**src/rtl/addr_decode_pkg.sv**
```systemverilog
// Shared definitions for the banked address decoder: attribute bit layout,
// the PET default map entry type and the function that produces it.
package addr_decode_pkg;

  localparam int DEV_RAM   = 0;
  localparam int DEV_MAGIC = 1;
  localparam int DEV_PIA1  = 2;
  localparam int DEV_PIA2  = 3;
  localparam int DEV_VIA   = 4;
  localparam int DEV_CRTC  = 5;

  // Flag positions counted upward from the first bit above the device field.
  localparam int ATTR_IO_OFS  = 0;
  localparam int ATTR_RO_OFS  = 1;
  localparam int ATTR_MIR_OFS = 2;

  localparam int PET_AW = 17;

  typedef struct packed {
    logic              en;
    logic [PET_AW-1:0] base;
    logic [PET_AW-1:0] mask;
    logic [2:0]        dev;
    logic              io;
    logic              ro;
    logic              mir;
  } pet_entry_t;

  function automatic pet_entry_t pet_default(input int idx);
    pet_entry_t e;
    e    = '0;
    e.en = 1'b1;
    case (idx)
      0: begin e.base = 17'h00000; e.mask = 17'h18000; e.dev = 3'(DEV_RAM); end
      1: begin e.base = 17'h08000; e.mask = 17'h1F000; e.dev = 3'(DEV_RAM); e.mir = 1'b1; end
      2: begin e.base = 17'h0E800; e.mask = 17'h1FFF0; e.dev = 3'(DEV_MAGIC); end
      3: begin e.base = 17'h0E810; e.mask = 17'h1FFF0; e.dev = 3'(DEV_PIA1); e.io = 1'b1; end
      4: begin e.base = 17'h0E820; e.mask = 17'h1FFE0; e.dev = 3'(DEV_PIA2); e.io = 1'b1; end
      5: begin e.base = 17'h0E840; e.mask = 17'h1FFC0; e.dev = 3'(DEV_VIA);  e.io = 1'b1; end
      6: begin e.base = 17'h0E880; e.mask = 17'h1FF80; e.dev = 3'(DEV_CRTC); e.io = 1'b1; end
      default: e.en = 1'b0;
    endcase
    return e;
  endfunction

endpackage

```
**src/rtl/region_match.sv**
```systemverilog
// Combinational comparator bank with a lowest-index-wins priority encoder.
// Falls back to the supplied default attribute when no enabled entry matches.
module region_match #(
  parameter int ADDR_WIDTH  = 17,
  parameter int NUM_REGIONS = 8,
  parameter int ATTR_W      = 9,
  parameter int IDX_W       = 3
) (
  input  logic [ADDR_WIDTH-1:0]  addr_i,
  input  logic [NUM_REGIONS-1:0] en_i,
  input  logic [ADDR_WIDTH-1:0]  base_i [NUM_REGIONS],
  input  logic [ADDR_WIDTH-1:0]  mask_i [NUM_REGIONS],
  input  logic [ATTR_W-1:0]      attr_i [NUM_REGIONS],
  input  logic [ATTR_W-1:0]      default_attr_i,
  output logic                   hit_o,
  output logic [IDX_W-1:0]       hit_index_o,
  output logic [ATTR_W-1:0]      attr_o
);

  logic [NUM_REGIONS-1:0] match;

  always_comb begin
    match = '0;
    for (int i = 0; i < NUM_REGIONS; i++) begin
      match[i] = en_i[i] && ((addr_i & mask_i[i]) == (base_i[i] & mask_i[i]));
    end
  end

  // Scan from the top down so the lowest matching index is the last writer.
  always_comb begin
    hit_o       = 1'b0;
    hit_index_o = '0;
    attr_o      = default_attr_i;
    for (int i = NUM_REGIONS - 1; i >= 0; i--) begin
      if (match[i]) begin
        hit_o       = 1'b1;
        hit_index_o = IDX_W'(i);
        attr_o      = attr_i[i];
      end
    end
  end

endmodule

```
**src/rtl/banked_address_decoder.sv**
```systemverilog
// Reprogrammable memory-map decoder: double-buffered region table, registered
// lowest-index-wins decode and sticky write-protect fault capture.
module banked_address_decoder
  import addr_decode_pkg::*;
#(
  parameter int ADDR_WIDTH  = 17,
  parameter int NUM_REGIONS = 8,
  parameter int NUM_DEVICES = 6,
  parameter logic [NUM_DEVICES+2:0] DEFAULT_ATTR =
    (NUM_DEVICES+3)'(1) | ((NUM_DEVICES+3)'(1) << (NUM_DEVICES + ATTR_RO_OFS))
) (
  input  logic                           clk,
  input  logic                           reset_n,
  input  logic [ADDR_WIDTH-1:0]          addr,
  input  logic                           addr_valid,
  input  logic                           addr_we,
  input  logic                           cfg_we,
  input  logic [$clog2(NUM_REGIONS)-1:0] cfg_index,
  input  logic [ADDR_WIDTH-1:0]          cfg_base,
  input  logic [ADDR_WIDTH-1:0]          cfg_mask,
  input  logic [NUM_DEVICES+2:0]         cfg_attr,
  input  logic                           cfg_en,
  input  logic                           cfg_commit,
  input  logic                           fault_clear,
  output logic                           dec_valid,
  output logic [NUM_DEVICES-1:0]         dev_enable,
  output logic                           is_io,
  output logic                           is_readonly,
  output logic                           is_mirrored,
  output logic                           hit,
  output logic [$clog2(NUM_REGIONS)-1:0] hit_index,
  output logic                           wp_fault,
  output logic [ADDR_WIDTH-1:0]          wp_fault_addr,
  output logic [7:0]                     wp_fault_count
);

  localparam int ATTR_W = NUM_DEVICES + 3;
  localparam int IDX_W  = $clog2(NUM_REGIONS);

  typedef struct packed {
    logic                  en;
    logic [ADDR_WIDTH-1:0] base;
    logic [ADDR_WIDTH-1:0] mask;
    logic [ATTR_W-1:0]     attr;
  } region_t;

  // Widen a 17-bit PET entry: base zero-extended, mask one-extended.
  function automatic region_t expand(input pet_entry_t p);
    region_t r;
    r      = '0;
    r.en   = p.en;
    r.base = ADDR_WIDTH'(p.base);
    if (p.en) begin
      r.mask                              = ~ADDR_WIDTH'(~p.mask);
      r.attr[int'(p.dev)]                 = 1'b1;
      r.attr[NUM_DEVICES + ATTR_IO_OFS]   = p.io;
      r.attr[NUM_DEVICES + ATTR_RO_OFS]   = p.ro;
      r.attr[NUM_DEVICES + ATTR_MIR_OFS]  = p.mir;
    end
    return r;
  endfunction

  region_t shadow_q [NUM_REGIONS];
  region_t shadow_d [NUM_REGIONS];
  region_t active_q [NUM_REGIONS];
  region_t active_d [NUM_REGIONS];
  region_t cfg_entry;

  logic [NUM_REGIONS-1:0] act_en;
  logic [ADDR_WIDTH-1:0]  act_base [NUM_REGIONS];
  logic [ADDR_WIDTH-1:0]  act_mask [NUM_REGIONS];
  logic [ATTR_W-1:0]      act_attr [NUM_REGIONS];

  logic              match_hit;
  logic [IDX_W-1:0]  match_index;
  logic [ATTR_W-1:0] match_attr;

  logic                  dec_valid_q, hit_q;
  logic [IDX_W-1:0]      hit_index_q;
  logic [ATTR_W-1:0]     attr_q;
  logic                  fault_q, fault_d;
  logic [ADDR_WIDTH-1:0] fault_addr_q, fault_addr_d;
  logic [7:0]            fault_cnt_q, fault_cnt_d;
  logic                  wp_event;

  assign cfg_entry = '{en: cfg_en, base: cfg_base, mask: cfg_mask, attr: cfg_attr};

  // Commit copies the post-write shadow so a same-cycle write is included.
  always_comb begin
    shadow_d = shadow_q;
    for (int i = 0; i < NUM_REGIONS; i++) begin
      if (cfg_we && (cfg_index == IDX_W'(i))) shadow_d[i] = cfg_entry;
    end
    active_d = cfg_commit ? shadow_d : active_q;
  end

  always_comb begin
    act_en = '0;
    for (int i = 0; i < NUM_REGIONS; i++) begin
      act_en[i]   = active_q[i].en;
      act_base[i] = active_q[i].base;
      act_mask[i] = active_q[i].mask;
      act_attr[i] = active_q[i].attr;
    end
  end

  region_match #(
    .ADDR_WIDTH (ADDR_WIDTH),
    .NUM_REGIONS(NUM_REGIONS),
    .ATTR_W     (ATTR_W),
    .IDX_W      (IDX_W)
  ) u_match (
    .addr_i        (addr),
    .en_i          (act_en),
    .base_i        (act_base),
    .mask_i        (act_mask),
    .attr_i        (act_attr),
    .default_attr_i(DEFAULT_ATTR),
    .hit_o         (match_hit),
    .hit_index_o   (match_index),
    .attr_o        (match_attr)
  );

  // addr_valid only qualifies the access: decode runs every cycle, and only
  // a qualified write to a readonly target counts as a fault.
  assign wp_event = addr_valid && addr_we && match_attr[NUM_DEVICES + ATTR_RO_OFS];

  always_comb begin
    fault_d      = fault_q;
    fault_addr_d = fault_addr_q;
    fault_cnt_d  = fault_cnt_q;
    if (wp_event) begin
      fault_d = 1'b1;
      if (!fault_q || fault_clear) fault_addr_d = addr;
      if (fault_clear)                fault_cnt_d = 8'd1;
      else if (fault_cnt_q != 8'hFF)  fault_cnt_d = fault_cnt_q + 8'd1;
    end else if (fault_clear) begin
      fault_d      = 1'b0;
      fault_addr_d = '0;
      fault_cnt_d  = '0;
    end
  end

  always_ff @(posedge clk or negedge reset_n) begin
    if (!reset_n) begin
      for (int i = 0; i < NUM_REGIONS; i++) begin
        shadow_q[i] <= expand(pet_default(i));
        active_q[i] <= expand(pet_default(i));
      end
      dec_valid_q  <= 1'b0;
      hit_q        <= 1'b0;
      hit_index_q  <= '0;
      attr_q       <= '0;
      fault_q      <= 1'b0;
      fault_addr_q <= '0;
      fault_cnt_q  <= '0;
    end else begin
      shadow_q     <= shadow_d;
      active_q     <= active_d;
      dec_valid_q  <= addr_valid;
      hit_q        <= match_hit;
      hit_index_q  <= match_index;
      attr_q       <= match_attr;
      fault_q      <= fault_d;
      fault_addr_q <= fault_addr_d;
      fault_cnt_q  <= fault_cnt_d;
    end
  end

  assign dec_valid      = dec_valid_q;
  assign dev_enable     = attr_q[NUM_DEVICES-1:0];
  assign is_io          = attr_q[NUM_DEVICES + ATTR_IO_OFS];
  assign is_readonly    = attr_q[NUM_DEVICES + ATTR_RO_OFS];
  assign is_mirrored    = attr_q[NUM_DEVICES + ATTR_MIR_OFS];
  assign hit            = hit_q;
  assign hit_index      = hit_index_q;
  assign wp_fault       = fault_q;
  assign wp_fault_addr  = fault_addr_q;
  assign wp_fault_count = fault_cnt_q;

endmodule

```
**config.mk**
```make
export PLATFORM = asap7
export DESIGN_NAME = banked_address_decoder
export DESIGN_NICKNAME = d
export VERILOG_FILES = /design/src/rtl/addr_decode_pkg.sv /design/src/rtl/region_match.sv /design/src/rtl/banked_address_decoder.sv
export SDC_FILE = /design/constraint.sdc
export NUM_CORES = 1
export LEC_CHECK = 0
export BUFFER_PORTS_ARGS = -buffer_cell BUFx2_ASAP7_75t_R
export CAP_MARGIN = 40
export CORE_MARGIN = 2
export CORE_UTILIZATION = 47
export CORNER = BC
export CTS_BUF_LIST = BUFx4_ASAP7_75t_R
export CTS_CLUSTER_DIAMETER = 10
export CTS_CLUSTER_SIZE = 28
export DETAILED_ROUTE_END_ITERATION = 12
export PLACE_DENSITY = 0.68
export SYNTH_ARGS = -nofsm -noshare
export SYNTH_HDL_FRONTEND = slang
export SYNTH_SLANG_ARGS = --single-unit
```
**constraint.sdc**
```tcl
# times in ps, capacitances in fF
create_clock -name clk -period 693 [get_ports clk]
set_input_delay 34.65 -clock clk [delete_from_list [all_inputs] [get_ports clk]]
set_output_delay 34.65 -clock clk [all_outputs]
set_load 3 [all_outputs]
```
**asap7_excerpts/config.mk**
```make
# Some lines of asap7/config.mk
# The design's config.mk overrides what is set with ?=.
export DONT_USE_CELLS          = *x1p*_ASAP7* *xp*_ASAP7*
export DONT_USE_CELLS          += SDF* ICG*
export MIN_ROUTING_LAYER       ?= M2
export MIN_CLK_ROUTING_LAYER   ?= M4
export MAX_ROUTING_LAYER       ?= M7
```
**asap7_excerpts/tech.lef**
```lef
# Some lines of asap7/lef/asap7_tech_1x_201209.lef
LAYER M2
  TYPE ROUTING ;
  DIRECTION HORIZONTAL ;
  WIDTH 0.018 ;
  PITCH 0.045 0.036 ;
END M2
LAYER M3
  TYPE ROUTING ;
  DIRECTION VERTICAL ;
  PITCH 0.036 ;
  WIDTH 0.018 ;
END M3
LAYER M4
  TYPE ROUTING ;
  DIRECTION HORIZONTAL ;
  PITCH 0.048 ;
  WIDTH 0.024 ;
END M4
LAYER M5
  TYPE ROUTING ;
  DIRECTION VERTICAL ;
  PITCH 0.048 ;
  WIDTH 0.024 ;
END M5
LAYER M6
  TYPE ROUTING ;
  DIRECTION HORIZONTAL ;
  PITCH 0.064 ;
  WIDTH 0.032 ;
END M6
LAYER M7
  TYPE ROUTING ;
  DIRECTION VERTICAL ;
  PITCH 0.064 ;
  WIDTH 0.032 ;
  TYPE ROUTING ;
  DIRECTION VERTICAL ;
END M7
# Some lines of asap7/lef/asap7sc7p5t_28_R_1x_220121a.lef
SITE asap7sc7p5t
  CLASS CORE ;
  SIZE 0.054 BY 0.270 ;
END asap7sc7p5t
```
**asap7_excerpts/setRC.tcl**
```tcl
# Some lines of asap7/setRC.tcl
# Resistance in kohm and capacitance in fF, per um of wire. Final timing uses extracted values instead.
set_layer_rc -layer M2 -resistance 4.62311E-02 -capacitance 1.84542E-01
set_layer_rc -layer M3 -resistance 3.63251E-02 -capacitance 1.53955E-01
set_layer_rc -layer M4 -resistance 2.03083E-02 -capacitance 1.89434E-01
set_layer_rc -layer M5 -resistance 1.93005E-02 -capacitance 1.71593E-01
set_layer_rc -layer M6 -resistance 1.18619E-02 -capacitance 1.76146E-01
set_layer_rc -layer M7 -resistance 1.25311E-02 -capacitance 1.47030E-01
set_wire_rc -signal -resistance 3.23151E-02 -capacitance 1.73323E-01
set_wire_rc -clock -resistance 5.13971E-02 -capacitance 1.44549E-01
```
**asap7_excerpts/cells.lib**
```liberty
/* An excerpt, not the whole library; the values are those that the flow read. It holds, for a
   selection of cell families, the type with the most total area after synthesis of the first run.
   Some cells of the worst setup path after synthesis of the first run are included. Delay tables
   are given for some arcs of that path. Where several tables fit an arc's edges, the slowest sets
   its delay; tables that set no delay on this path are left out. The other tables are samples, cut
   to their first index points. Units and nominal conditions, the same in each file, are given once.
   Everything else is left out. */
/* asap7/lib/NLDM/asap7sc7p5t_AO_RVT_FF_nldm_211120.lib.gz */
library (asap7sc7p5t_AO_RVT_FF_nldm_211120) {
  delay_model : table_lookup;
  capacitive_load_unit (1,ff);
  leakage_power_unit : "1pW";
  time_unit : "1ps";
  voltage_unit : "1V";
  input_threshold_pct_fall : 50;
  input_threshold_pct_rise : 50;
  nom_temperature : 0;
  nom_voltage : 0.77;
  output_threshold_pct_fall : 50;
  output_threshold_pct_rise : 50;
  slew_lower_threshold_pct_fall : 10;
  slew_lower_threshold_pct_rise : 10;
  slew_upper_threshold_pct_fall : 90;
  slew_upper_threshold_pct_rise : 90;
  operating_conditions (PVT_0P77V_0C) {
    process : 1;
    temperature : 0;
    voltage : 0.77;
  }
  lu_table_template (delay_template_7x7_x1) {
    variable_1 : input_net_transition;
    variable_2 : total_output_net_capacitance;
  }
  cell (AO21x1_ASAP7_75t_R) {
    area : 0.08748;
    leakage_power () {
      value : 82.0151;
    }
    pin (Y) {
      direction : output;
      function : "(A1 * A2) + (B)";
      max_capacitance : 46.08;
    }
    pin (A1) {
      direction : input;
      capacitance : 0.620008;
    }
    pin (A2) {
      direction : input;
      capacitance : 0.634173;
    }
    pin (B) {
      direction : input;
      capacitance : 0.634463;
    }
  }
  cell (AOI21x1_ASAP7_75t_R) {
    area : 0.11664;
    pin (Y) {
      direction : output;
      function : "(!A1 * !B) + (!A2 * !B)";
      max_capacitance : 23.04;
      timing () {
        related_pin : "A2";
        timing_sense : negative_unate;
        timing_type : combinational;
        cell_rise (delay_template_7x7_x1) {
          index_1 ("5, 10, 20, 40, 80, 160, 320");
          index_2 ("0.36, 0.72, 1.44, 2.88, 5.76, 11.52, 23.04");
          values ( \
            "6.61904, 7.57595, 9.43794, 13.1391, 20.4504, 35.0378, 64.2007", \
            "7.76555, 8.77546, 10.6628, 14.3608, 21.6687, 36.3202, 65.4578", \
            "9.39493, 10.5845, 12.7651, 16.7629, 24.143, 38.7732, 67.8957", \
            "11.7534, 13.1869, 15.8286, 20.4805, 28.7235, 43.594, 72.5818", \
            "15.2158, 17.0023, 20.3459, 26.1667, 36.0269, 52.7429, 82.5106", \
            "20.6427, 22.9044, 27.1395, 34.3163, 46.5634, 66.3428, 100.886", \
            "29.273, 32.1719, 37.6842, 47.0505, 62.379, 87.3435, 128.041" \
          );
        }
      }
    }
    pin (A1) {
      direction : input;
      capacitance : 1.23979;
    }
    pin (A2) {
      direction : input;
      capacitance : 1.08977;
    }
    pin (B) {
      direction : input;
      capacitance : 1.24162;
    }
  }
}
/* asap7/lib/NLDM/asap7sc7p5t_OA_RVT_FF_nldm_211120.lib.gz */
library (asap7sc7p5t_OA_RVT_FF_nldm_211120) {
  lu_table_template (delay_template_7x7_x1) {
    variable_1 : input_net_transition;
    variable_2 : total_output_net_capacitance;
  }
  cell (OA21x2_ASAP7_75t_R) {
    area : 0.10206;
    leakage_power () {
      value : 118.393;
    }
    pin (Y) {
      direction : output;
      function : "(A1 * B) + (A2 * B)";
      max_capacitance : 92.16;
    }
    pin (A1) {
      direction : input;
      capacitance : 0.618357;
    }
    pin (A2) {
      direction : input;
      capacitance : 0.64849;
    }
    pin (B) {
      direction : input;
      capacitance : 0.636321;
    }
  }
  cell (OAI22x1_ASAP7_75t_R) {
    area : 0.1458;
    pin (Y) {
      direction : output;
      function : "(!A1 * !A2) + (!B1 * !B2)";
      max_capacitance : 46.08;
      timing () {
        related_pin : "A2";
        timing_sense : negative_unate;
        timing_type : combinational;
        when : "(!A1 * B1 * !B2)";
        cell_fall (delay_template_7x7_x1) {
          index_1 ("5, 10, 20, 40, 80, 160, 320");
          index_2 ("0.72, 1.44, 2.88, 5.76, 11.52, 23.04, 46.08");
          values ( \
            "6.94884, 8.45835, 11.4301, 17.2277, 28.698, 51.6401, 97.4793", \
            "8.39752, 9.91296, 12.8693, 18.6611, 30.1888, 53.0798, 98.9272", \
            "10.3828, 12.3343, 15.8178, 21.7465, 33.1415, 56.0257, 101.883", \
            "12.8681, 15.4602, 20.0314, 27.3704, 39.3504, 62.3949, 108.431", \
            "15.8736, 19.3218, 25.2681, 34.9945, 50.2744, 74.7643, 120.684", \
            "19.3612, 23.8672, 31.6889, 44.4085, 64.6832, 96.3763, 145.72", \
            "22.835, 28.8255, 38.9396, 55.7316, 82.7521, 124.546, 187.809" \
          );
        }
      }
    }
    pin (A1) {
      direction : input;
      capacitance : 1.19764;
    }
    pin (A2) {
      direction : input;
      capacitance : 1.33519;
    }
    pin (B1) {
      direction : input;
      capacitance : 1.10439;
    }
    pin (B2) {
      direction : input;
      capacitance : 1.24926;
    }
  }
}
/* asap7/lib/NLDM/asap7sc7p5t_SIMPLE_RVT_FF_nldm_211120.lib.gz */
library (asap7sc7p5t_SIMPLE_RVT_FF_nldm_250407) {
  lu_table_template (delay_template_7x7) {
    variable_1 : input_net_transition;
    variable_2 : total_output_net_capacitance;
  }
  cell (NAND2x1_ASAP7_75t_R) {
    area : 0.08748;
    cell_leakage_power : 73.0228;
    leakage_power () {
      value : 73.0228;
    }
    pin (Y) {
      direction : output;
      function : "(!A) + (!B)";
      max_capacitance : 46.08;
    }
    pin (A) {
      direction : input;
      capacitance : 1.07898;
    }
    pin (B) {
      direction : input;
      capacitance : 1.08055;
    }
  }
  cell (NOR2x1_ASAP7_75t_R) {
    area : 0.08748;
    cell_leakage_power : 45.8729;
    leakage_power () {
      value : 45.8729;
    }
    pin (Y) {
      direction : output;
      function : "(!A * !B)";
      max_capacitance : 46.08;
    }
    pin (A) {
      direction : input;
      capacitance : 1.08944;
    }
    pin (B) {
      direction : input;
      capacitance : 1.10419;
    }
  }
  cell (OR3x1_ASAP7_75t_R) {
    area : 0.08748;
    pin (Y) {
      direction : output;
      function : "(A) + (B) + (C)";
      max_capacitance : 46.08;
      timing () {
        related_pin : "C";
        timing_sense : positive_unate;
        timing_type : combinational;
        cell_fall (delay_template_7x7) {
          index_1 ("5, 10, 20, 40, 80, 160, 320");
          index_2 ("0.72, 1.44, 2.88, 5.76, 11.52, 23.04, 46.08");
          values ( \
            "19.7481, 22.3152, 26.5745, 33.9556, 47.627, 74.3527, 127.546", \
            "20.6325, 23.1986, 27.4568, 34.8433, 48.5186, 75.2448, 128.466", \
            "22.3352, 24.8895, 29.1497, 36.5426, 50.231, 76.9363, 130.167", \
            "24.8863, 27.5249, 31.9081, 39.4055, 53.1461, 79.8719, 133.097", \
            "28.8688, 31.6153, 36.1276, 43.787, 57.6517, 84.5071, 137.781", \
            "35.5537, 38.5003, 43.2339, 51.0964, 65.1403, 92.0723, 145.468", \
            "46.9844, 50.262, 55.4162, 63.687, 78.1133, 105.19, 158.615" \
          );
        }
      }
    }
    pin (A) {
      direction : input;
      capacitance : 0.653695;
    }
    pin (B) {
      direction : input;
      capacitance : 0.613187;
    }
    pin (C) {
      direction : input;
      capacitance : 0.646268;
    }
  }
}
/* asap7/lib/NLDM/asap7sc7p5t_SEQ_RVT_FF_nldm_220123.lib */
library (asap7sc7p5t_SEQ_RVT_FF_nldm_220123) {
  power_lut_template (passive_power_template_7x1) {
    variable_1 : input_transition_time;
  }
  cell (DFFASRHQNx1_ASAP7_75t_R) {
    area : 0.37908;
    leakage_power () {
      value : 190.671;
    }
    pin (QN) {
      direction : output;
      function : "IQN";
      max_capacitance : 46.08;
    }
    pin (CLK) {
      direction : input;
      capacitance : 0.503152;
      internal_power () {
        when : "(!D * !RESETN * !SETN * !QN)";
        rise_power (passive_power_template_7x1) {
          index_1 ("5, 10");
          values ( \
            "0.3345, 0.32966" \
          );
        }
      }
    }
    pin (D) {
      direction : input;
      capacitance : 0.623429;
    }
    pin (RESETN) {
      direction : input;
      capacitance : 0.802909;
    }
    pin (SETN) {
      direction : input;
      capacitance : 1.16446;
    }
    ff (IQN,IQNN) {
      clear : "!SETN";
      clocked_on : "CLK";
      next_state : "!D";
      preset : "!RESETN";
    }
  }
}
```
---- Word level (Yosys, flattened, before mapping) ----
Index checks and enable logic that the tools add are counted.
operators by class
  bitwise operators ....................... 16
  reductions and logical operators ........ 25
  mux-type cells .......................... 41
  add/subtract/negate cells ............... 1
  eq/ne operators ......................... 17
operators with widths
  cell                                                                    number
  44-bit two-way mux                                                      8
  17-bit AND                                                              16
  17-bit equality test                                                    8
  9-bit two-way mux                                                       8
  17-bit two-way mux                                                      3
  8-bit two-way mux                                                       4
  3-bit two-way mux                                                       8
  1-bit logical AND                                                       18
  3-bit equality test (second input constant)                             4
  1-bit two-way mux                                                       10
  8-bit by 1-bit adder with 8-bit output (second input constant)          1
  8-bit != test (second input constant)                                   1
  3-bit by 2-bit equality test with 1-bit output (second input constant)  2
  2-bit AND reduction                                                     2
  2-bit nonzero test                                                      2
  3-bit by 1-bit equality test with 1-bit output (second input constant)  1
  3-bit zero test                                                         1
  2-bit by 1-bit != test with 1-bit output (second input constant)        1
  1-bit zero test                                                         1
  1-bit logical OR                                                        1
storage, ports and cells
  output and inout port bits .............. 40
  word-level logic and storage cells ...... 171
  bits in registers ....................... 744
  input bits .............................. 71

---- Depth between registers and ports, before layout ----
Gate-level depths: netlist of the first run.
  depth after elaboration ................. 14
  mapped depth ............................ 12
  gate-level depth less buffers ........... 9

---- Cells and area by module ----
From an unflattened synthesis of the first run, not the netlist that was laid out.
second synthesis, totals
  cells, all modules ...................... 3598
  area, all modules ....................... 526.046 um2
modules (own cells, without submodules)
  module                  times used  cells an instance  area each (um2)
  banked_address_decoder  1           3196               473.777
  region_match            1           402                52.269

---- Worst setup path before layout of the first run ----
No wires, ideal clock.
  kind .................................... input -> register
  start point ............................. input addr[6]
  end point ............................... register fault_addr_q[10], in the netlist wp_fault_addr[10]
  required time ........................... 678.3 ps
  setup slack ............................. 407.8 ps
  library setup time ...................... 14.7 ps
  path buffers ............................ 2
  arrival time ............................ 270.5 ps
  stages .................................. 11
  path through ............................ BUFx6f > XOR2x2 > OAI22x1 > OR4x1 > OR4x2 > OR3x1 > AO221x1 > AO21x2 > AOI21x1 > BUFx6f > AO22x2
between the ends
  word-level cells in the longest chain between the ends .. 14
  elaborated cells between the ends (all ways) .. 37
  those cells by class .................... eq/ne (9); mux (9); bitwise (8); reduce/logical (11)
RTL lines
  element                                                                                          line                           text
  start: declaration                                                                               banked_address_decoder.sv:14   input logic [ADDR_WIDTH-1:0] addr,
  17-bit AND                                                                                       region_match.sv:25             match[i] = en_i[i] && ((addr_i & mask_i[i]) == (base_i[i] & mask_i[i]));
  17-bit equality test                                                                             region_match.sv:25
  1-bit logical AND                                                                                region_match.sv:25
  9-bit two-way mux (7 in series)                                                                  region_match.sv:35             if (match[i]) begin
  9-bit two-way mux *                                                                              region_match.sv:35
  1-bit logical AND *                                                                              banked_address_decoder.sv:126  assign wp_event = addr_valid && addr_we && match_attr[NUM_DEVICES + ATTR_RO_OFS];
  2-bit by 1-bit != test with 1-bit output (no line) / 2-bit nonzero test (equally long branches)  n/a
  2-bit AND reduction (no line)                                                                    n/a
  end signal: assignment                                                                           banked_address_decoder.sv:165  fault_addr_q <= fault_addr_d;
  end: declaration                                                                                 banked_address_decoder.sv:82   logic [ADDR_WIDTH-1:0] fault_addr_q, fault_addr_d;
Mark *: on every way between the ends. The rest lies on a longest branch, timed or not.
A chain may end at the register's enable or synchronous reset.

---- Final worst setup path of the first run ----
  start point ............................. register active_q (netlist bit act_base[88])
  end point ............................... register fault_addr_q[9], in the netlist wp_fault_addr[9]
between the ends
  word-level cells in the longest chain between the ends .. 9
  elaborated cells between the ends (all ways) .. 11
  those cells by class .................... eq/ne (2); mux (4); bitwise (1); reduce/logical (4)
RTL lines
  element                                                                                          line                           text
  start: declaration                                                                               banked_address_decoder.sv:65   region_t active_q [NUM_REGIONS];
  start signal: indexed assignment                                                                 banked_address_decoder.sv:148  active_q[i] <= expand(pet_default(i));
  start signal: assignment                                                                         banked_address_decoder.sv:159  active_q <= active_d;
  17-bit AND *                                                                                     region_match.sv:25
  17-bit equality test *                                                                           region_match.sv:25
  1-bit logical AND *                                                                              region_match.sv:25
  9-bit two-way mux * (3 in series)                                                                region_match.sv:35
  1-bit logical AND *                                                                              banked_address_decoder.sv:126
  2-bit by 1-bit != test with 1-bit output (no line) / 2-bit nonzero test (equally long branches)  n/a
  2-bit AND reduction (no line)                                                                    n/a
Marks and branches as above.

---- Use of the excerpt's cells after synthesis of the first run ----
instances and area
  cell              number  area (um2)
  DFFASRHQNx1       744     282.036
  OA21x2            372     37.966
  NAND2x1           372     32.543
  AO21x1            366     32.018
  NOR2x1            360     31.493
  OAI22x1           15      2.187
  AOI21x1           12      1.400
  OR3x1             10      0.875
  other types (30)  610     63.933
  all cells         2861    484.450

---- Slew, load and delay along the worst setup path after synthesis of the first run ----
No wires, ideal clock.
start of the path
  kind .................................... input -> register
  input arrival ........................... 34.6 ps
arc by arc
  cell     pins   edge in and out  input slew (ps)  load capacitance (fF)  cell delay (ps)  arrival at the output (ps)
  BUFx6f   A->Y   rise->rise       0.0              9.30                   13.1             47.8
  XOR2x2   B->Y   rise->rise       12.6             1.34                   26.0             73.8
  OAI22x1  A2->Y  rise->fall       8.8              0.61                   7.8              81.6
  OR4x1    C->Y   fall->fall       13.2             0.63                   26.1             107.7
  OR4x2    D->Y   fall->fall       9.5              3.92                   37.5             145.2
  OR3x1    C->Y   fall->fall       18.6             0.53                   21.4             166.6
  AO221x1  B2->Y  fall->fall       7.7              1.22                   22.0             188.7
  AO21x2   A1->Y  fall->fall       11.3             5.47                   25.5             214.1
  AOI21x1  A2->Y  fall->rise       17.8             4.45                   20.2             234.4
  BUFx6f   A->Y   rise->rise       31.7             6.15                   19.3             253.6
  AO22x2   A2->Y  rise->rise       10.2             0.62                   16.9             270.5
end of the path
  arrival time ............................ 270.5 ps
  required time ........................... 678.3 ps
  setup slack ............................. 407.8 ps

==> results of run 1 <==
[flip-flops by register name (all words and copies together), names as in the netlist]
name	cells
shadow_q	352
act_base	136
act_mask	136
act_attr	72
wp_fault_addr	17
attr_q	9
act_en	8
wp_fault_count	8
hit_index	3
dec_valid	1
hit	1
wp_fault	1
[cell families after synthesis]
logic type	Yosys count	share of synthesized area
buffers and inverters	281	0.0394
other	1	0.0000903
XOR/XNOR	136	0.0450
AO/OA/AOI/OAI	865	0.180
AND/OR/NAND/NOR	834	0.153
flip-flops	744	0.582
[worst register-to-register path: stages (launching register included)]
cell and delay, ps:
DFFASRHQNx1 53, XOR2x2 24, OA22x2 18, OA211x2 33, NAND3x1 59, AO211x2 50
AO32x1 18, AO21x2 31, OA21x2 43, AO22x2 33, BUFx2 13
[cell type report]
| class | count | area, µm² | area share |
|---|---|---|---|
| inverters | 94 | 4.11 | 0.00750 |
| flip-flops and latches | 744 | 282 | 0.514 |
| clock inverters | 11 | 1.46 | 0.00266 |
| tie cells | 744 | 32.5 | 0.0594 |
| repair buffers | 382 | 32.2 | 0.0588 |
| clock buffers | 37 | 3.78 | 0.00689 |
| well taps | 296 | 8.63 | 0.0157 |
| multi-input cells | 1835 | 183 | 0.335 |
[cells in the final DEF (no fill, tap or decap), types with 4 or more instances in the layout]
cell,n
OR2x2,29
AO21x1,366
INVx2,4
AND3x1,25
AOI21x1,12
BUFx16f,12
INVx1,94
BUFx3,13
OR4x1,5
OA22x2,38
BUFx4,37
AND4x1,14
NOR2x1,360
AO22x1,15
OAI21x1,9
OAI22x1,15
DFFASRHQNx1,744
OA211x2,12
OA21x2,372
XOR2x2,134
AND4x2,6
OR3x2,8
BUFx6f,14
AO221x1,10
TIEHIx1,744
BUFx2,341
NAND2x1,372
AO22x2,10
[worst min path at each step]
| stage | startpoint | endpoint | slack [ps] | depth (start not counted) |
|---|---|---|---|---|
| 2_1_floorplan | reset_n | act_attr[14] | 9 | 0 |
| 3_3_place_gp | addr_valid | dec_valid | 37 | 1 |
| 3_5_place_dp | addr_valid | dec_valid | 37 | 1 |
| 4_1_cts | addr[8] | wp_fault_addr[8] | 0.02 | 4 |
| 5_1_grt | addr[8] | wp_fault_addr[8] | 0.5 | 4 |
| 6_report | cfg_commit | act_base[114] | -3 | 2 |
[per-layer routing]
metal	track usage	wire length (µm)
M3	0.208	5640
M5	0.0141	197
M4	0.0219	1290
M2	0.242	3970
M7	0	0
M6	0	0
[power breakdown]
part | switching (µW) | internal (µW)
clock network | 491 | 144
logic | 447 | 532
registers | 185 | 1780
[through the flow]
step                hold slack [ps]  total power [µW]
floorplan                      8.86              2750
finish                        -3.46              3570
detailed placement             37.5              2920
global route                  0.484              3670
CTS                          0.0238              3560
global placement               37.0              2910
==> impl_metrics.json, run 1 <==
{
  "max-vdd-ir-drop_mv": 2.24,
  "final_area_um2": 548,
  "rrSetupSlack_ps": 305,
  "yosysWarnings": 1,
  "overflow": 0,
  "cts.sinks": 744,
  "cts_setup_buffers": 0,
  "area_growth_pct": 13.2,
  "whs_ps": -3.46,
  "hold_violations": 1,
  "drv_slew": 0,
  "path_clk_slew_ps": 36,
  "htree_num_levels": 2,
  "clockBufferDepth": 3,
  "grt_max_degree": 174,
  "worstHoldPathType": "input port to flop",
  "synth_cell_type_count": 38,
  "cts_hold_buffers": 232,
  "reg2regPathDepth": 10,
  "p_leak_uw": 0.249,
  "cts-resized-gates": 0,
  "violations": "negative hold slack",
  "yosysMostFrequentCell": "DFFASRHQNx1",
  "grt_setup_unrepaired": "false",
  "avgSynthCellArea_um2": 0.169,
  "crit_chain": "XOR2x2 > OA22x2 > OA211x2 > NAND3x1 > AO211x2 > AO32x1 > AO21x2 > OA21x2 > AO22x2 > BUFx2",
  "placed_cell_area_um2": 525,
  "r2r-end": "wp_fault_addr[9]",
  "yosys.area.top_type": "DFFASRHQNx1",
  "cts_tree": "done",
  "yosys.area.top_type_share": 0.582,
  "drt_wl_total_um": 11100,
  "setup.worst_path.start": "act_base[88]",
  "cp-endpoint": "wp_fault_addr[9]",
  "setup_violations": 0,
  "ys_ff_latch": 744,
  "cts-root-buf": "BUFx4",
  "synth_common_cells": "DFFASRHQNx1 (744), NAND2x1 (372), OA21x2 (372), AO21x1 (366), NOR2x1 (360)",
  "layout.cells.non_filler": 4143,
  "async_reset_ff_frac": 1.00,
  "drtIter0Drc": 906,
  "maxSlewHeadroom": 0.0232,
  "cp.depth": 10,
  "timing.critical_path.from_type": "flop",
  "io_buffer_count": 110,
  "yosysSeqAreaShare": 0.582,
  "grt_pass1_wl_um": 16300,
  "drv_cap": 0,
  "drt_first_pass_iters": 4,
  "fp.dieH_um": 36.1,
  "first_global_vias": 26300,
  "n_antenna_cell": 0,
  "place_inst": 3859,
  "worstMarginPinSlew_ps": 313,
  "outcome": "finished with violations",
  "max_freq_mhz": 2580,
  "min_period_ps": 388,
  "place.gp.congestion": 0.579,
  "clkLatencyLatePin_ps": 88,
  "wl_per_cell_um": 2.68,
  "die_area_um2": 1300,
  "ant_nets": 0,
  "path_max_fanout": 17,
  "vias": 30500,
  "grt_util_all_layers": 0.0993,
  "syn_inst": 2861,
  "syn_area_um2": 484,
  "initial_core_util": 0.475,
  "vias_per_cell": 7.36,
  "cp_slowest_cell": "NAND3x1",
  "slowest_delay_ps": 57,
  "core_um2": 1020,
  "layout-drive-gt1-share": 0.272,
  "numCtsBuffers": 34,
  "synth_area_leaders": "DFFASRHQNx1 (58%), OA21x2 (7.8%), NAND2x1 (6.7%)",
  "synth_ff_type": "DFFASRHQNx1",
  "final_nets": 3906,
  "final.setup.tns_ps": 0,
  "reg2reg_from": "act_base[88]",
  "fin_skew_ps": 9.36,
  "die_x_um": 36.1,
  "fin_ws_ps": 305,
  "crit_family": "compound AO/OA/AOI/OAI gates",
  "drc_errors": 0,
  "path_class": "flop to flop",
  "fill_cells": 5216,
  "critical_path_required_ps": 767,
  "utilization": 0.537,
  "cp.arrival_ps": 462,
  "num_rows": 118,
  "pre_cts_ws_ps": 297,
  "power_density_nw_per_um2": 6520,
  "io_pins": 111,
  "path_buf_inv": 1,
  "dp_hpwl_um": 7350,
  "min_period_over_period": 0.560,
  "cp-end-kind": "flop"
}
(Power assumes the default switching activity.)
==> inputs of run 2 (changes only) <==
- clock period: 693 -> 380 ps (I/O delays scaled with it)
==> run 2 against run 1 <==
The flow now finishes without violations. Global-route usage increased by 0.27 points. Clock power grew 85%. Cell area increased by 1.7%. Cell count up 3.2%. Count of clock-buffer cells in the layout is 1 higher. First-iteration DRC count is 16% higher. Highest routed layer is now M6.
==> impl_metrics.json, run 2 (same netlist as run 1, synthesis figures left out) <==
{
  "outcome": "completed",
  "final_nets": 4039,
  "max-vdd-ir-drop_mv": 4.76,
  "io_pins": 111,
  "crit_family": "compound AO/OA/AOI/OAI gates",
  "cts_setup_buffers": 0,
  "r2r-end": "wp_fault_addr[14]",
  "fp.dieH_um": 36.1,
  "vias_per_cell": 7.38,
  "layout-drive-gt1-share": 0.297,
  "grt_setup_unrepaired": "false",
  "die_area_um2": 1300,
  "critical_path_required_ps": 455,
  "crit_chain": "XOR2x2 > OAI22x1 > OR4x1 > NOR3x1 > AOI211x1 > AO32x1 > AO21x2 > AOI21x1 > BUFx6f > AO22x2 > BUFx2",
  "layout_common_cells": "DFFASRHQNx1 (744), TIEHIx1 (744), BUFx2 (446)",
  "hold_violations": 0,
  "timing.critical_path.from_type": "flop",
  "slowest_delay_ps": 52,
  "path_buf_inv": 2,
  "core_um2": 1020,
  "htree_num_levels": 2,
  "die_x_um": 36.1,
  "drt_wl_total_um": 11400,
  "cp-end-kind": "flop",
  "final_area_um2": 557,
  "cts.sinks": 744,
  "fill_cells": 5158,
  "n_antenna_cell": 0,
  "wl_per_cell_um": 2.66,
  "dp_hpwl_um": 7630,
  "maxSlewHeadroom": 0.330,
  "reg2reg_from": "act_base[115]",
  "worstMarginPinSlew_ps": 214,
  "place.gp.congestion": 0.583,
  "num_rows": 118,
  "whs_endpoint": "shadow_q[31]",
  "use_m2": 0.246,
  "max_freq_mhz": 2850,
  "overflow": 0,
  "use_m4": 0.0215,
  "grt_max_degree": 94,
  "ant_nets": 0,
  "drt_first_pass_iters": 4,
  "grt_util_m3": 0.216,
  "path_max_fanout": 12,
  "cts-resized-gates": 0,
  "top_usage_layer": "M2",
  "drv_cap": 0,
  "path_class": "flop to flop",
  "cts-root-buf": "BUFx4",
  "rrSetupSlack_ps": 30,
  "drv_slew": 0,
  "fin_skew_ps": 11.4,
  "cp.arrival_ps": 425,
  "placed_cell_area_um2": 526,
  "cts_tree": "done",
  "clockBufferDepth": 3,
  "min_from": "cfg_base[5]",
  "initial_core_util": 0.475,
  "numCtsBuffers": 34,
  "worstHoldPathType": "input port to flop",
  "power_density_nw_per_um2": 11800,
  "path_clk_slew_ps": 47,
  "final.setup.tns_ps": 0,
  "p_leak_uw": 0.254,
  "drc_errors": 0,
  "whs_path_depth": 6,
  "largest_register": "shadow_q",
  "first_global_vias": 27200,
  "cp_slowest_cell": "DFFASRHQNx1",
  "min_period_over_period": 0.922,
  "largest_reg_flops": 352,
  "area_growth_pct": 15.0,
  "reg2regPathDepth": 11,
  "vias": 31500,
  "drtIter0Drc": 1048,
  "grt_pass1_wl_um": 16800,
  "grt_util_all_layers": 0.102,
  "setup_violations": 0,
  "io_buffer_count": 110,
  "clkLatencyLatePin_ps": 89,
  "min_period_ps": 350
}
[run 2: cell count changes in the layout (fill, tap and decap cells not counted), sizes merged]
cell,delta
INV,-3
CKINVDC,+1
BUF,+134
[run 2: worst max path at each step]
stage | slack [ps] | start | depth (start not counted) | endpoint
finish | 30 | act_base[115] | 11 | wp_fault_addr[14]
global route | 29 | act_base[105] | 11 | wp_fault_addr[5]
CTS | 41 | act_base[115] | 11 | wp_fault_addr[5]
detailed placement | 41 | addr[5] | 11 | wp_fault_addr[5]
global placement | 28 | addr[5] | 10 | wp_fault_addr[7]
floorplan | 99 | act_base[6] | 10 | wp_fault_addr[10]
[run 2: cell type report]
cell class	instances	area [µm²]	share of cell area
clock inverters	9	1.56	0.00280
inverters	94	4.11	0.00738
multi-input cells	1835	183	0.329
repair buffers	515	41.2	0.0739
tie cells	744	32.5	0.0584
well taps	296	8.63	0.0155
clock buffers	38	3.88	0.00696
flip-flops and latches	744	282	0.506
[run 2: what timing repair did]
action / 4_1_cts / 5_1_grt
hold endpoints to repair: 1251 / 4
setup endpoints to repair: 0 / 0
hold buffers: 337 / 1
[run 2: power breakdown]
| part | switching, µW | leakage, µW | internal (µW) |
|---|---|---|---|
| clock | 901 | 0.00372 | 269 |
| sequential | 336 | 0.0902 | 3240 |
| combinational | 831 | 0.161 | 985 |
| total | 2070 | 0.254 | 4490 |
[run 2: metrics by stage]
stage | std cells | hold slack [ps] | power (µW) | setup WS, ps | utilization
floorplan | 3604 | -6.79 | 5010 | 98.9 | -
global placement | 3885 | 21.0 | 5310 | 28.3 | 0.515
detailed placement | 3887 | 21.2 | 5330 | 41.3 | 0.516
CTS | 4271 | 0.0337 | 6540 | 41.3 | 0.545
global route | 4275 | 0.181 | 6730 | 29.1 | 0.546
finish | 4275 | 5.54 | 6560 | 29.7 | 0.546
[run 2: worst register-to-register path, stage by stage (launching register included)]
cell and delay (ps):
DFFASRHQNx1 52, XOR2x2 28, OAI22x1 13, OR4x1 38, NOR3x1 32, AOI211x1 29
AO32x1 28, AO21x2 21, AOI21x1 27, BUFx6f 25, AO22x2 31, BUFx2 13
[run 2: routing by layer]
metal | vias to the layer above | wire [µm]
M7 | - | 0
M6 | 0 | 1
M5 | 2 | 206
M4 | 152 | 1280
M3 | 2054 | 5850
M2 | 18500 | 4030
M1 | 10900 | -
==> inputs of run 3 (changes only) <==
- CTS_CLUSTER_SIZE: 28 -> unset
- clock period: 380 -> 360 ps (I/O delays scaled with it)
==> run 3 against run 2 <==
Count of clock-buffer cells in the layout up 145. Flip-flop and latch count unchanged. Global-route usage up 0.37 points. Register-to-register slack worse by 6 ps. Die area unchanged. Clock skew down 6.2 ps. Hold slack better by 2.5 ps. First-iteration DRC count unchanged. Total power up 23%.
==> impl_metrics.json, run 3 (same netlist as run 1, synthesis figures left out) <==
{
  "internal-power_uw": 5690,
  "area_growth_pct": 18.1,
  "critical_path_required_ps": 433,
  "fin_skew_ps": 5.18,
  "first_global_vias": 28300,
  "n_antenna_cell": 0,
  "rrSetupSlack_ps": 24,
  "reg2regPathDepth": 11,
  "grt_max_degree": 101,
  "clockBufferDepth": 3,
  "overflow": 0,
  "num_rows": 118,
  "cp.arrival_ps": 408,
  "hold_violations": 0,
  "m4_length_um": 1460,
  "whs_path_depth": 6,
  "drt_wl_total_um": 11600,
  "grt_pass1_wl_um": 17200,
  "min_from": "cfg_attr[1]",
  "path_max_fanout": 17,
  "min_period_ps": 336,
  "slowest_delay_ps": 47,
  "vias_per_cell": 7.30,
  "path_clk_slew_ps": 13,
  "cp_slowest_cell": "DFFASRHQNx1",
  "cts-root-buf": "BUFx4",
  "wl_m2_um": 4050,
  "drtIter0Drc": 1048,
  "core_um2": 1020,
  "drv_slew": 0,
  "whs_endpoint": "shadow_q[309]",
  "reg2reg_from": "act_base[115]",
  "drt_first_pass_iters": 5,
  "min_period_over_period": 0.933,
  "die_area_um2": 1300,
  "cp-end-kind": "flop",
  "clockPowerShare": 0.290,
  "r2r-end": "wp_fault_addr[2]",
  "dp_hpwl_um": 7580,
  "numCtsBuffers": 130,
  "grt_util_all_layers": 0.106,
  "final.setup.tns_ps": 0,
  "path_class": "flop to flop",
  "fin_ws_ps": 24.1,
  "final_nets": 4147,
  "max_freq_mhz": 2980,
  "cts-resized-gates": 0,
  "crit_chain": "XOR2x2 > OAI22x1 > OR4x1 > NOR3x1 > AOI211x1 > AO32x1 > AO21x2 > AOI21x1 > BUFx3 > AO22x1 > BUFx2",
  "drc_errors": 0,
  "wl_per_cell_um": 2.62,
  "cts_tree": "done",
  "final_area_um2": 572,
  "place.gp.congestion": 0.586,
  "setup_violations": 0,
  "io_buffer_count": 110,
  "cts_hold_buffers": 342,
  "grt_setup_unrepaired": "false",
  "ant_nets": 0,
  "worstMarginPinSlew_ps": 258,
  "power.share.sequential": 0.472,
  "pre_cts_ws_ps": 30.1,
  "outcome": "completed",
  "vias": 32400,
  "maxSlewHeadroom": 0.194,
  "power_switching_uw": 2350,
  "worstHoldPathType": "input port to flop",
  "p_leak_uw": 0.265,
  "cts.sinks": 744,
  "switching_share": 0.293,
  "max-vdd-ir-drop_mv": 5.25,
  "largest_register": "shadow_q",
  "fp.dieH_um": 36.1,
  "die_x_um": 36.1,
  "clkLatencyLatePin_ps": 89,
  "cts_setup_buffers": 0,
  "timing.critical_path.from_type": "flop",
  "wl_m3_um": 5770,
  "placed_cell_area_um2": 527,
  "htree_num_levels": 4,
  "layout-drive-gt1-share": 0.325,
  "initial_core_util": 0.475,
  "power_frac_comb": 0.238,
  "io_pins": 111,
  "layout_common_cells": "DFFASRHQNx1 (744), TIEHIx1 (744), BUFx2 (452)",
  "largest_reg_flops": 352,
  "drv_cap": 0,
  "power_density_nw_per_um2": 14100
}
==> run 3: cell types whose count changed in the layout (fill, tap and decap cells not counted) <==
| cell | before | now |
|---|---|---|
| BUFx4 | 38 | 183 |
| BUFx3 | 37 | 53 |
| INVx2 | 1 | 17 |
| BUFx6f | 26 | 17 |
| BUFx2 | 446 | 452 |
| INVx3 | 4 | 1 |
| BUFx16f | 4 | 2 |
| BUFx24 | 0 | 1 |
| CKINVDCx16 | 1 | 0 |
| CKINVDCx6p67 | 1 | 0 |
| CKINVDCx8 | 1 | 0 |
| INVx5 | 1 | 0 |
==> run 3: worst max-delay path by stage <==
stage                  start                 to  slack [ps]  depth (start not counted)
6_report       act_base[115]   wp_fault_addr[2]          24                         11
4_1_cts        act_base[115]   wp_fault_addr[2]          31                         11
3_5_place_dp         addr[5]   wp_fault_addr[2]          30                         11
2_1_floorplan    act_base[6]  wp_fault_addr[10]          79                         10
3_3_place_gp         addr[5]   wp_fault_addr[2]          33                         11
5_1_grt        act_base[115]   wp_fault_addr[2]          21                         11
==> run 3: critical path: cells and delay by family, from the launching register on <==
kind	cells	cell delay (ps)
AO/OA/AOI/OAI	6	126
flip-flops	1	47
AND/OR/NAND/NOR	2	66
buffers and inverters	2	35
XOR/XNOR	1	28
==> run 3: layout make-up <==
type | instances | area, µm²
Timing Repair Buffer | 527 | 41.5
Fill cell | 5188 | 448
Sequential cell | 744 | 282
Clock buffer | 183 | 18.7
Tie cell | 744 | 32.5
Tap cell | 296 | 8.63
Clock inverter | 18 | 1.06
Inverter | 94 | 4.11
Multi-Input combinational cell | 1835 | 183
==> run 3: per-stage QoR <==
step | total power (µW) | hold slack [ps] | utilization | cells
after detailed placement | 5620 | 20.2 | 0.516 | 3895
after floorplan | 5290 | -7.79 | - | 3604
after CTS | 8030 | 0.357 | 0.560 | 4438
after global placement | 5610 | 20.3 | 0.516 | 3894
after global routing | 8260 | 0.587 | 0.561 | 4441
final | 8040 | 8.01 | 0.561 | 4441
==> run 3: layer usage <==
layer,global-route usage,share of wire
M2,0.254,0.35
M3,0.213,0.50
M4,0.0261,0.13
M5,0.0254,0.028
M6,0.00249,0.0028
M7,0,0
==> run 3: power by group through the flow <==
stage                     registers (µW)  clock network (µW)  logic [µW]
after floorplan                     3800                   0        1490
after global placement              3850                   0        1760
after detailed placement            3850                   0        1780
after CTS                           3790                2340        1900
after global routing                3810                2460        1990
final                               3790                2330        1910
